===== config.mk =====
export PLATFORM = asap7
export DESIGN_NAME = jtframe_ba_arbiter
export DESIGN_NICKNAME = d
export VERILOG_FILES = /design/src/rtl/jtframe_ba_arb_pkg.sv /design/src/rtl/jtframe_rr_pick.sv /design/src/rtl/jtframe_ba_arbiter.sv
export SDC_FILE = /design/constraint.sdc
export NUM_CORES = 1
export LEC_CHECK = 0
export ABC_AREA = 1
export BUFFER_PORTS_ARGS = -buffer_cell BUFx2_ASAP7_75t_R
export CAP_MARGIN = 5
export CELL_PAD_IN_SITES_DETAIL_PLACEMENT = 1
export CELL_PAD_IN_SITES_GLOBAL_PLACEMENT = 2
export CORE_UTILIZATION = 33
export CORNER = BC
export DETAILED_ROUTE_END_ITERATION = 12
export GPL_TIMING_DRIVEN = 0
export PLACE_DENSITY = 0.95
export SYNTH_ARGS = -nofsm -noshare
export SYNTH_HDL_FRONTEND = slang
export SYNTH_SLANG_ARGS = --single-unit

===== constraint.sdc =====
# times in ps, capacitances in fF
create_clock -name clk -period 648 [get_ports clk]
set_input_delay 64.8 -clock clk [delete_from_list [all_inputs] [get_ports clk]]
set_output_delay 64.8 -clock clk [all_outputs]
set_load 1 [all_outputs]

===== src/rtl/jtframe_ba_arb_pkg.sv =====
// rtl/jtframe_ba_arb_pkg.sv - shared types and constants for the SDRAM bank-port arbiter
package jtframe_ba_arb_pkg;

    typedef enum logic [1:0] {IDLE, REQ, DATA} arb_st_t;

    localparam int DW = 16;

endpackage


===== src/rtl/jtframe_rr_pick.sv =====
// rtl/jtframe_rr_pick.sv - rotate-and-priority-encode request picker, round-robin or fixed priority
module jtframe_rr_pick
    import jtframe_ba_arb_pkg::*;
#(
    parameter  int SLOTS = 4,
    parameter  bit FIXED = 1'b0,
    localparam int PW    = $clog2(SLOTS)
)(
    input  logic [SLOTS-1:0] req,
    input  logic [PW-1:0]    ptr,
    output logic             any,
    output logic [PW-1:0]    idx
);

    function automatic logic [PW-1:0] slot_at(input int k, input logic [PW-1:0] p);
        return FIXED ? PW'(k) : PW'((int'(p) + k) % SLOTS);
    endfunction

    // Walk from the farthest candidate back to ptr so the closest requester wins.
    always_comb begin
        any = 1'b0;
        idx = '0;
        for (int k = SLOTS - 1; k >= 0; k--) begin
            if (req[slot_at(k, ptr)]) begin
                any = 1'b1;
                idx = slot_at(k, ptr);
            end
        end
    end

endmodule


===== src/rtl/jtframe_ba_arbiter.sv =====
// rtl/jtframe_ba_arbiter.sv - shares one SDRAM bank port among SLOTS read slots; JTFRAME_BA_ARB_PRIO_EN selects fixed priority
module jtframe_ba_arbiter
    import jtframe_ba_arb_pkg::*;
#(
    parameter int SLOTS = 4,
    parameter int AW    = 22,
    parameter int TOUT  = 255
)(
    input  logic                clk,
    input  logic                rst,
    input  logic [SLOTS-1:0]    slot_req,
    input  logic [SLOTS*AW-1:0] slot_addr,
    output logic [SLOTS-1:0]    slot_ack,
    output logic [SLOTS-1:0]    slot_dok,
    output logic [SLOTS-1:0]    slot_rdy,
    output logic [DW-1:0]       slot_dout,
    output logic                ba_rd,
    output logic [AW-1:0]       ba_addr,
    input  logic                ba_ack,
    input  logic                ba_dst,
    input  logic                ba_dok,
    input  logic                ba_rdy,
    input  logic [DW-1:0]       sdram_dout,
    output logic                busy,
    output logic                tout_err
);

    localparam int PW = $clog2(SLOTS);
`ifdef JTFRAME_BA_ARB_PRIO_EN
    localparam bit FIXED = 1'b1;
`else
    localparam bit FIXED = 1'b0;
`endif
    localparam logic [7:0] WD_LAST = 8'(TOUT - 1);

    arb_st_t       st;
    logic [PW-1:0] ptr;
    logic [PW-1:0] gnt;
    logic [PW-1:0] gnt_next;
    logic [PW-1:0] pick_idx;
    logic          pick_any;
    logic [7:0]    wdog;
    logic          wd_expire;

    jtframe_rr_pick #(
        .SLOTS (SLOTS),
        .FIXED (FIXED)
    ) u_pick (
        .req   (slot_req),
        .ptr   (ptr),
        .any   (pick_any),
        .idx   (pick_idx)
    );

    assign gnt_next  = (int'(gnt) == SLOTS - 1) ? '0 : gnt + 1'b1;
    // A ba_dst in the final cycle restarts the count instead of aborting.
    assign wd_expire = (st == DATA) && !ba_rdy && !ba_dst && (wdog == WD_LAST);
    assign busy      = (st != IDLE);

    always_comb begin
        slot_ack = '0;
        slot_dok = '0;
        slot_rdy = '0;
        case (st)
            REQ: begin
                slot_ack[gnt] = ba_ack;
                slot_rdy[gnt] = ba_ack && ba_rdy;
            end
            DATA: begin
                slot_dok[gnt] = ba_dok;
                slot_rdy[gnt] = ba_rdy || wd_expire;
            end
            default: ;
        endcase
    end

    always_ff @(posedge clk) begin
        if (rst) begin
            st        <= IDLE;
            ptr       <= '0;
            gnt       <= '0;
            ba_rd     <= 1'b0;
            ba_addr   <= '0;
            slot_dout <= '0;
            wdog      <= '0;
            tout_err  <= 1'b0;
        end else begin
            case (st)
                IDLE: begin
                    if (pick_any) begin
                        gnt     <= pick_idx;
                        ba_addr <= slot_addr[int'(pick_idx)*AW +: AW];
                        ba_rd   <= 1'b1;
                        st      <= REQ;
                    end
                end
                REQ: begin
                    if (ba_ack) begin
                        ba_rd <= 1'b0;
                        wdog  <= '0;
                        if (ba_rdy) begin
                            st <= IDLE;
                            if (!FIXED) ptr <= gnt_next;
                        end else begin
                            st <= DATA;
                        end
                    end
                end
                DATA: begin
                    if (ba_dok) slot_dout <= sdram_dout;
                    if (ba_rdy) begin
                        st <= IDLE;
                        if (!FIXED) ptr <= gnt_next;
                    end else if (wd_expire) begin
                        // Lost burst: release the slot but keep its turn in the rotation.
                        st       <= IDLE;
                        tout_err <= 1'b1;
                    end else if (ba_dst) begin
                        wdog <= '0;
                    end else begin
                        wdog <= wdog + 1'b1;
                    end
                end
                default: st <= IDLE;
            endcase
        end
    end

endmodule

==> summary.md, run 1 <==
| Metric | Value |
|---|---|
| HP Class | primary input to register |
| Fin crit period | 304.3 ps |
| Power, Total | around 420 uW |
| Vias in the first global route | 5204 |
| Mean Syn Cell Area | around 0.12 um^2 |
| Critical Path RT | 583 ps |
| Placed cell area | between 70 and 80 um^2 |
| Num CTS Buffers | 5 |
| DRC violations left | 0 |
| Crit Path Class | register to output pin |
| Port bufs | around 170 |
| Bufs on Longest Clock Path | 2 |
| Register bit total from synthesis | 54 |
| Die Wd | roughly 16 um |
| Worst-path fanout max | 10 |
| Power density cells | approximately 5500 nW/um^2 |
| Internal cell power | 256.5 uW |
| Hold Vio Cnt, Final | 0 |
| Total wire length | 1.593 mm |
| Register area share after synthesis | 25.88% |
| Nets | 803 |
| Most common cell after layout, fill and taps aside | BUFx2 |
| YS warnings | 1 |
| Clk pwr share | 17.5% |
| Global-route wire length before repair | 2.557 mm |
| Slowest-stage cell, CP | DFFHQNx1 |
| P_leak | 48.81 nW |
| Htree depth | 2 |
| Initial Utilization | 34.07% |
| Setup bufs post-CTS | 0 |
| Die Y | 15.58 um |
| Endpoints failing setup | 0 |
| NetSw | 166.2 uW |
| Setup_tns | 0 ps |
| Critical path arrival | 239 ps |
| Max-slew headroom | a little over four fifths |
| Combinational share of power | 46.7% |
| Worst-path cell chain | INVx1 -> AND3x1 -> BUFx2 -> INVx1 -> BUFx2 -> NOR2x1 -> BUFx2 |
| Status | completed |
| Most frequent cells in the layout | BUFx2 (179), INVx1 (69), AOI21x1 (61), DFFHQNx1 (54), OAI21x1 (51) |
| Reg2reg path depth | 13 |
| Diodes inserted | 0 |
| Crit-path max cell delay | 45 ps |
| R2R setup slack | between 300 and 400 ps |
| Max Cap Violations | 0 |
| Crit start category | register |
| Final Skew | 2.577 ps |
| Unique masters post-synth | 29 |
| Final Max Tran Viols | 0 |
| Antenna viol nets, final | 0 |
| Mapped Nets | 631 |
| Layout area overhead | 25.88% |
| Iteration-0 DRC Markers | 70 |
| Fin crit share | 46.96% |
| Detailed-route via count | 4964 |
| CP delay by family, top | buffers and inverters |
| Worst setup EP type | output pin |
| Reg area | 15.75 um^2 |
| Crit path buffers/inverters | 5 |
| GRT Overall Usage | 8.079% |
| DR pass1 iterations | 4 |
| Via density | 6.307 |
| Worst path depth | 7 |
| Core area | 178.6 um^2 |
| Post-layout util | a little over two fifths |
| Detailed Place HPWL | approximately 1.4 mm |
| Share of cells above drive strength 1 | a little over two fifths |
| GPL Wtd Cong | 0.5730 |
| Final worst setup slack | 343.7 ps |
| Flop pwr share | between 30 and 40% |
| Clock sinks | 54 |
| Final Cell Area | around 77 um^2 |
| Post-Syn Area | 60.84 um^2 |
| FILL cells | approximately 1200 |
| Fmax | 3286 MHz |
| Post-CTS sizing | 0 |
| Clock-pin transition on the worst setup and hold timing paths | 23 ps |
| Worst skew pair latency | 45 ps |
| Switching share of power | 39.31% |
| I/O Pins | about 170 |
| Hold-fix buffers, CTS | 0 |
| Worst slew pin tran | between 40 and 50 ps |
| Pin count of the biggest net entering global routing | 17 |
| Place WS | roughly 380 ps |
| Footprint of the multi-input gates | 38.68 um^2 |
| Peak VDD IR | 1040 uV |
| Synthesized instance count | 517 |
| RSZ-0062 raised after global routing | no |
| FP Rows | 49 |
| TritonCTS clock tree | done |
| GRT overflow | 0 |
| CTS root buffer | BUFx4 |
| Worst path most repeated cell | BUFx2 |
| Avg WL per Cell | 2.024 um |
| Total die area | roughly 240 um^2 |
| Min-Delay Path Depth | 2 |
Yosys cell counts:
cell | number | share of area, %
XOR2x2 | 4 | 1.1
NAND2x1 | 34 | 4.9
NAND2x2 | 4 | 0.96
BUFx5 | 2 | 0.38
NOR2x1 | 41 | 5.9
XOR2x1 | 1 | 0.29
INVx2 | 3 | 0.29
OA211x2 | 1 | 0.19
AOI21x1 | 61 | 12
NOR3x1 | 2 | 0.53
AND4x1 | 1 | 0.17
BUFx4f | 3 | 0.58
BUFx4 | 1 | 0.17
BUFx3 | 11 | 1.6
AND3x1 | 30 | 4.3
NAND3x1 | 33 | 8.7
AOI211x1 | 2 | 0.58
BUFx12f | 1 | 0.43
AND2x2 | 29 | 4.2
INVx1 | 69 | 5.0
OR3x1 | 1 | 0.14
AO21x1 | 15 | 2.2
OA21x2 | 42 | 7.0
BUFx6f | 2 | 0.48
XNOR2x2 | 2 | 0.53
OAI21x1 | 51 | 9.8
BUFx2 | 14 | 1.7
DFFHQNx1 | 54 | 26
OR4x1 | 3 | 0.50
metrics by stage:
| step | instances | hold WS, ps |
|---|---|---|
| after floorplan | 517 | 44.06 |
| after global placement | 780 | 45.27 |
| after detailed placement | 780 | 45.45 |
| after CTS | 787 | 29.81 |
| after global routing | 787 | 28.31 |
| final | 787 | 31.01 |
flip-flops by register name, summed over array words and instances, names as in the netlist:
| signal | cells |
|---|---|
| wdog | 8 |
| st | 2 |
| tout_err | 1 |
| ptr | 2 |
| ba_rd | 1 |
| gnt | 2 |
| slot_dout | 16 |
| ba_addr | 22 |
power groups by stage:
stage | sequential [mW] | combinational (mW) | clock [mW]
floorplan | 0.155 | 0.152 | 0
finish | 0.151 | 0.198 | 0.0741
CTS | 0.151 | 0.199 | 0.0751
global placement | 0.156 | 0.196 | 0
global route | 0.152 | 0.208 | 0.0793
detailed placement | 0.156 | 0.199 | 0
cell families after synthesis:
| logic type | share of synthesized area (%) |
|---|---|
| compound gates | 31.44 |
| xor+xnor | 1.869 |
| simple gates | 30.27 |
| flops | 25.88 |
| buf+inv | 10.54 |
final cells by class:
| cell class | instances | area share, % |
|---|---|---|
| multi-input cells | 357 | 50.50 |
| repair buffers | 165 | 15.71 |
| flip-flops and latches | 54 | 20.56 |
| plain buffers | 34 | 4.207 |
| clock inverters | 1 | 0.1523 |
| well taps | 98 | 3.731 |
| inverters | 72 | 4.169 |
| clock buffers | 6 | 0.9709 |
per-layer routing:
metal	track usage, %	routed length (um)	vias up	part of all wire [%]
M7	0	0	-	0
M5	3.010	75	0	4.7
M4	3.107	150	79	9.4
M6	0	0	0	0
M3	15.74	732	266	46
M2	17.60	634	2585	40
M1	-	-	2034	-
final timing paths:
path / start / end
max reg2reg: ptr[0]$_SDFFE_PP0P_ / ba_addr[15]$_SDFFE_PP0P_
min reg2reg: ba_addr[16]$_SDFFE_PP0P_ / ba_addr[16]$_SDFFE_PP0P_
min: sdram_dout[10] / slot_dout[10]$_SDFFE_PP0P_
max: st[1]$_SDFFE_PP0P_ / slot_dok[1]
Note: power is estimated with default switching activity, not from simulation.
==> run 2: changes to the inputs <==
--- a/config.mk
+++ b/config.mk
@@ -10,11 +10,11 @@
 export CAP_MARGIN = 5
 export CELL_PAD_IN_SITES_DETAIL_PLACEMENT = 1
 export CELL_PAD_IN_SITES_GLOBAL_PLACEMENT = 2
-export CORE_UTILIZATION = 33
+export CORE_UTILIZATION = 31
 export CORNER = BC
 export DETAILED_ROUTE_END_ITERATION = 12
 export GPL_TIMING_DRIVEN = 0
-export PLACE_DENSITY = 0.95
+export PLACE_DENSITY = 0.93
 export SYNTH_ARGS = -nofsm -noshare
 export SYNTH_HDL_FRONTEND = slang
 export SYNTH_SLANG_ARGS = --single-unit
==> constraint.sdc (replaced) <==
# times in ps, capacitances in fF
create_clock -name clk -period 310 [get_ports clk]
set_input_delay 31 -clock clk [delete_from_list [all_inputs] [get_ports clk]]
set_output_delay 31 -clock clk [all_outputs]
set_load 1 [all_outputs]
==> run 2 against run 1 <==
- first-iteration DRC count down 8.6%
- combinational power up 110%
- non-clock buffer count up 16
- sequential power up 110%
==> summary.md, run 2 (synthesis results as in run 1) <==
| Metric | Value |
|---|---|
| Status | completed |
| Vias in the first global route | 5313 (+2.1%) |
| Worst slew pin tran | 49.82 ps (+0.5230 ps) |
| Fmax | between 3000 and 4000 MHz |
| Power density cells | 11480 nW/um^2 (+110%) |
| Place WS | 56.15 ps (-322.4 ps) |
| Detailed Place HPWL | 1.379 mm (+1.5%) |
| Port bufs | 165 (unchanged) |
| Setup bufs post-CTS | 0 (unchanged) |
| Most common cell after layout, fill and taps aside | BUFx2 |
| Bufs on Longest Clock Path | 2 (unchanged) |
| Hold-fix buffers, CTS | 16 (+16) |
| Fin crit period | roughly 270 ps |
| Crit Reg-Reg Endpoint | ba_addr[17]$_SDFFE_PP0P_ |
| GRT Overall Usage | 7.789% (-0.29 points) |
| R2R Path Start | ptr[0]$_SDFFE_PP0P_ |
| CP Launch Point | st[1]$_SDFFE_PP0P_ |
| Largest register FFs | 22 (unchanged) |
| Clock sinks | 54 (unchanged) |
| Via density | 6.282 (-0.40%) |
| Total die area | 256.3 um^2 (+5.6%) |
| Final Max Tran Viols | 0 (unchanged) |
| Die Y | 16.01 um (+2.8%) |
| Iteration-0 DRC Markers | 64 (-8.6%) |
| Most frequent cells in the layout | BUFx2 (196), INVx1 (69), AOI21x1 (61), DFFHQNx1 (54), OAI21x1 (51) |
| Reg2reg path depth | 13 (unchanged) |
| Clock-pin transition on the worst setup and hold timing paths | 23 ps (about the same) |
| Post-layout util | 40.63% (-2.3 points) |
| CTS root buffer | BUFx4 |
| R2R setup slack | 52 ps (-341 ps) |
| Nets | 819 (+2.0%) |
| Num CTS Buffers | 5 (unchanged) |
| HP Class | primary input to register |
| Setup crit end | slot_dok[1] |
| Crit start category | register |
| FP Rows | 51 (+4.1%) |
| P_leak | 49.54 nW (+1.5%) |
| Share of cells above drive strength 1 | 43.63% (+1.4 points) |
| Detailed-route via count | 5076 (+2.3%) |
| Htree depth | 2 (unchanged) |
| Top Registers | ba_addr x22, slot_dout x16, wdog x8 |
| Initial Utilization | 31.71% (-2.4 points) |
| Worst setup EP type | output pin |
| Final Skew | 2.693 ps (+0.1166 ps) |
| Layout area overhead | 28.11% |
| DR pass1 iterations | 2 (-2) |
| Final worst setup slack | 39.42 ps (-304.3 ps) |
| Total wire length | 1.645 mm (+3.3%) |
| Power, Total | 894.8 uW (+110%) |
| Hold Vio Cnt, Final | 0 (unchanged) |
| Setup_tns | 0 ps (unchanged) |
| Fin crit share | 87.28% |
| GRT overflow | 0 (unchanged) |
| Max Cap Violations | 0 (unchanged) |
| I/O Pins | 167 (unchanged) |
| TritonCTS clock tree | done |
| Pin count of the biggest net entering global routing | 16 (-1) |
| Post-CTS sizing | 0 (unchanged) |
| Critical Path RT | 279 ps (-304 ps) |
| DRC violations left | 0 (unchanged) |
| GPL Wtd Cong | 0.5509 (-3.9%) |
| Antenna viol nets, final | 0 (unchanged) |
| Max-slew headroom | 84.43% (-0.16 points) |
| Endpoints failing setup | 0 (unchanged) |
| Worst hold margin | 9.496 ps (-21.52 ps) |
| Peak VDD IR | 2413 uV (+130%) |
| Diodes inserted | 0 (unchanged) |
| Worst skew pair latency | 45 ps (about the same) |
| RSZ-0062 raised after global routing | no |
| Global-route wire length before repair | 2.623 mm (+2.6%) |
| Avg WL per Cell | 2.036 um (+0.58%) |
| Worst-path fanout max | 10 (unchanged) |
| Top reg by flops | ba_addr |
| Core area | 191.8 um^2 (+7.4%) |
| Critical path arrival | 240 ps (about the same) |
| Hold Startpoint | slot_addr[77] |
| Die Wd | 16.01 um (+2.8%) |
| Crit Path Class | register to output pin |
[run 2: layer usage]
| layer | up-vias | wire, um | GRT usage [%] | part of all wire [%] |
|---|---|---|---|---|
| M3 | 258 | 799 | 16.31 | 49 |
| M6 | 0 | 0 | 0 | 0 |
| M1 | 2067 | - | - | - |
| M7 | - | 0 | 0 | 0 |
| M4 | 96 | 138 | 3.115 | 8.4 |
| M2 | 2655 | 636 | 16.12 | 39 |
| M5 | 0 | 70 | 2.166 | 4.3 |
[run 2: worst max-delay path: stages (launching register included)]
cell      delay, ps
DFFHQNx1         46
INVx1            17
AND3x1           21
BUFx2            23
INVx1            26
BUFx2            33
NOR2x1           10
BUFx2            15
[run 2: power by group]
group / leakage [nW] / total [mW] / switching, mW / internal (mW)
clock network: 0.739 / 0.161 / 0.0882 / 0.0727
logic: 40.0 / 0.418 / 0.244 / 0.174
registers: 8.79 / 0.316 / 0.0144 / 0.301
total: 49.5 / 0.895 / 0.347 / 0.548
[run 2: final cells by class]
type                            count  area [um^2]
Timing Repair Buffer              181        13.19
Buffer                             34        3.222
Tap cell                          102        2.974
Clock buffer                        8       0.9331
Multi-Input combinational cell    357        38.68
Inverter                           72        3.193
Fill cell                        1292        113.9
Sequential cell                    54        15.75
[run 2: worst min path at each step]
| stage | to | slack, ps | cells past startpoint |
|---|---|---|---|
| 2_1_floorplan | slot_dout[0]$_SDFFE_PP0P_ | 37 | 1 |
| 3_3_place_gp | ba_addr[8]$_SDFFE_PP0P_ | 45 | 2 |
| 3_5_place_dp | ba_addr[9]$_SDFFE_PP0P_ | 46 | 2 |
| 4_1_cts | ba_addr[11]$_SDFFE_PP0P_ | 9 | 5 |
| 5_1_grt | slot_dout[12]$_SDFFE_PP0P_ | 7 | 3 |
| 6_report | ba_addr[11]$_SDFFE_PP0P_ | 9 | 5 |
[run 2: through the flow]
stage | area, um^2 | instances
after CTS | 77.94 | 808
after floorplan | 60.84 | 517
after global routing | 77.94 | 808
after global placement | 75.85 | 784
after detailed placement | 75.85 | 784
final | 77.94 | 808
==> run 3: changes to the inputs <==
--- a/config.mk
+++ b/config.mk
@@ -10,11 +10,13 @@
 export CAP_MARGIN = 5
 export CELL_PAD_IN_SITES_DETAIL_PLACEMENT = 1
 export CELL_PAD_IN_SITES_GLOBAL_PLACEMENT = 2
-export CORE_UTILIZATION = 31
+export CORE_UTILIZATION = 30
 export CORNER = BC
 export DETAILED_ROUTE_END_ITERATION = 12
 export GPL_TIMING_DRIVEN = 0
 export PLACE_DENSITY = 0.93
 export SYNTH_ARGS = -nofsm -noshare
 export SYNTH_HDL_FRONTEND = slang
+export SYNTH_HIERARCHICAL = 1
+export SYNTH_MINIMUM_KEEP_SIZE = 0
 export SYNTH_SLANG_ARGS = --single-unit
==> run 3 against run 2 <==
- critical path depth rose by 8
- synthesized cell count decreased by 5.2%
- area after synthesis down 9.0%
- clock skew grew 1.2 ps
- sequential cell count is the same
- sequential share of layout area up 1.9 points
- hold slack worse by 6.9 ps
- critical path type is now register to register
- critical endpoint is now ba_addr[16]$_SDFFE_PP0P_
==> summary.md, run 3 <==
| Metric | Value |
|---|---|
| Status | completed |
| Top Registers | ba_addr x22, slot_dout x16, wdog x8 |
| Post-synth ARST share | 0% (unchanged) |
| Slowest-stage cell, CP | DFFHQNx1 |
| YS warnings | 33 (+32) |
| Register bit total from synthesis | 54 (unchanged) |
| I/O Pins | 167 (unchanged) |
| Die Y | 15.59 um (-2.6%) |
| Detailed-route via count | 4638 (-8.6%) |
| Clock sinks | 54 (unchanged) |
| Post-synthesis share of cell area spent on xor and xnor gates | 0.9215% (-0.95 points) |
| Largest cells by area after synthesis | DFFHQNx1 (28%), OA21x2 (13%), AOI21x1 (11%) |
| Fmax | 3396 MHz (-8.1%) |
| P_leak | 42.63 nW (-14%) |
| Placed cell area | 70.32 um^2 (-7.3%) |
| Place WS | 15.86 ps (-40.29 ps) |
| Core area | 183.0 um^2 (-4.6%) |
| Bufs on Longest Clock Path | 2 (unchanged) |
| Fraction of post-synthesis cell area in the top cell type by area | 28.44% (+2.6 points) |
| Setup_tns | 0 ps (unchanged) |
| Mapped Nets | 604 (-4.3%) |
| Share of cells above drive strength 1 | 49.40% (+5.8 points) |
| DR pass1 iterations | 4 (+2) |
| Endpoints failing setup | 0 (unchanged) |
| Crit-path max cell delay | 42 ps (-4 ps) |
| Final Max Tran Viols | 0 (unchanged) |
| Die Wd | 15.59 um (-2.6%) |
| Total die area | 242.9 um^2 (-5.2%) |
| Iteration-0 DRC Markers | 46 (-28%) |
| Via density | 6.071 (-3.4%) |
| Nets | 777 (-5.1%) |
| HP Class | primary input to register |
| Num CTS Buffers | 5 (unchanged) |
| Most common cell after layout, fill and taps aside | BUFx2 |
| Mean Syn Cell Area | 0.1130 um^2 (-4.0%) |
| Post-layout util | 38.89% (-1.7 points) |
| GRT Overall Usage | 7.799% (+0.0098 points) |
| Crit Path Class | register to register |
| Max-slew headroom | 84.07% (-0.37 points) |
| Peak VDD IR | 2370 uV (-1.8%) |
| Prevailing post-synth register cell | DFFHQNx1 |
| Port bufs | 165 (unchanged) |
| FP Rows | 50 (-2.0%) |
| GRT overflow | 0 (unchanged) |
| Clock-pin transition on the worst setup and hold timing paths | 23 ps (about the same) |
| Avg WL per Cell | 2.016 um (-0.99%) |
| Power density cells | 12420 nW/um^2 (+8.1%) |
| Adder-cell share of the synthesized area | 0% (unchanged) |
| Largest family of logic cells by synthesized area | compound AO/OA/AOI/OAI gates |
| Hold Vio Cnt, Final | 0 (unchanged) |
| TritonCTS clock tree | done |
| CP delay by family, top | buffers and inverters |
| Largest register FFs | 22 (unchanged) |
| Final Non-Filler Cells | 764 (-5.4%) |
| Fin crit share | 94.98% (+7.7 points) |
| Dpl cells | 755 (-3.7%) |
| Cell taking the most area after synthesis | DFFHQNx1 |
| GPL Wtd Cong | 0.5745 (+4.3%) |
| CTS root buffer | BUFx4 |
| Top post-synthesis cells by count | INVx1 (74), OA21x2 (73), DFFHQNx1 (54) |
| Compound-Gate Fraction of Synth Area | 36.26% (+4.8 points) |
| Final Cell Area | 71.17 um^2 (-8.7%) |
| DRC violations left | 0 (unchanged) |
| Worst hold margin | 2.565 ps (-6.931 ps) |
| Most frequent cells in the layout | BUFx2 (186), INVx1 (74), OA21x2 (73), DFFHQNx1 (54), NAND2x1 (53) |
| Initial Utilization | 30.26% (-1.5 points) |
| RSZ-0062 raised after global routing | no |
| Critical Path RT | 347 ps (+68 ps) |
| Power, Total | 883.5 uW (-1.3%) |
| Total wire length | 1.540 mm (-6.4%) |
| Post-Syn Area | 55.38 um^2 (-9.0%) |
| Detailed Place HPWL | 1.315 mm (-4.6%) |
| Worst path most repeated cell | INVx1 |
| Crit start category | register |
| Fin crit period | 294.4 ps (+23.86 ps) |
| Final Skew | 3.871 ps (+1.177 ps) |
| Synthesized instance count | 490 (-5.2%) |
| Register area share after synthesis | 28.44% (+2.6 points) |
| Unique masters post-synth | 29 (unchanged) |
| Vias in the first global route | 4998 (-5.9%) |
| Pin count of the biggest net entering global routing | 17 (+1) |
| Antenna viol nets, final | 0 (unchanged) |
| FILL cells | 1196 (-7.4%) |
| Final worst setup slack | 15.56 ps (-23.86 ps) |
| Crit path buffers/inverters | 6 (+1) |
| Post-CTS sizing | 0 (unchanged) |
| Critical path arrival | 331 ps (+91 ps) |
| Worst skew pair latency | 46 ps (about the same) |
| Layout area overhead | 28.51% |
| Worst-path cell chain | INVx1 -> BUFx12f -> NOR2x1 -> OAI21x1 -> NAND2x1 -> INVx1 -> OAI21x1 -> NAND2x1 -> NAND2x2 -> BUFx3 -> INVx1 -> BUFx2 -> OA21x2 -> AOI21x1 -> AOI21x1 |
| Worst-path fanout max | 10 (unchanged) |
| Worst setup EP type | register |
| Worst slew pin tran | 50.99 ps (+1.168 ps) |
| Simple-gate share of the synthesized area | 23.33% (-6.9 points) |
| Global-route wire length before repair | 2.449 mm (-6.6%) |
| Htree depth | 2 (unchanged) |
| Max Cap Violations | 0 (unchanged) |
| Diodes inserted | 0 (unchanged) |
| Top reg by flops | ba_addr |
| Most common cell in the netlist | INVx1 |
run 3: cell type report:
class / instances / area (um^2) / area share, %
plain buffers: 29 / 2.566 / 3.606
clock buffers: 6 / 0.6269 / 0.8810
clock inverters: 2 / 0.1458 / 0.2049
inverters: 78 / 3.558 / 4.999
multi-input cells: 329 / 33.50 / 47.08
flip-flops and latches: 54 / 15.75 / 22.13
well taps: 100 / 2.916 / 4.098
repair buffers: 166 / 12.10 / 17.00
run 3: kinds of logic after synthesis:
group                     count (synthesis)
DFF                                      54
xor gates and xnor gates                  3
and+or+nand+nor                         136
buffers and inverters                   107
AOI/OAI and AO/OA                       190
run 3: metal layers:
metal  routed length (um)  global-route usage, %
M7                      0                      0
M6                      0                      0
M2                    581                  16.05
M4                    219                  5.394
M5                     53                  1.758
M3                    687                  15.04
run 3: where the power goes:
| part | internal [mW] | switching (mW) |
|---|---|---|
| combinational | 0.204 | 0.213 |
| sequential | 0.307 | 0.0193 |
| clock | 0.0504 | 0.0905 |
run 3: worst paths after layout:
check / cells after the start / slack (ps) / startpoint / endpoint
max: 15 / 16 / ptr[0]$_SDFFE_PP0P_ / ba_addr[16]$_SDFFE_PP0P_
min: 2 / 3 / sdram_dout[0] / slot_dout[0]$_SDFFE_PP0P_
max reg2reg: 15 / 16 / ptr[0]$_SDFFE_PP0P_ / ba_addr[16]$_SDFFE_PP0P_
min reg2reg: 1 / 37 / tout_err$_SDFFE_PP0P_ / tout_err$_SDFFE_PP0P_
run 3: timing repair:
item	4_1_cts	5_1_grt
setup buffers	0	0
hold buffers	0	1
endpoints found under the hold margin	0	1
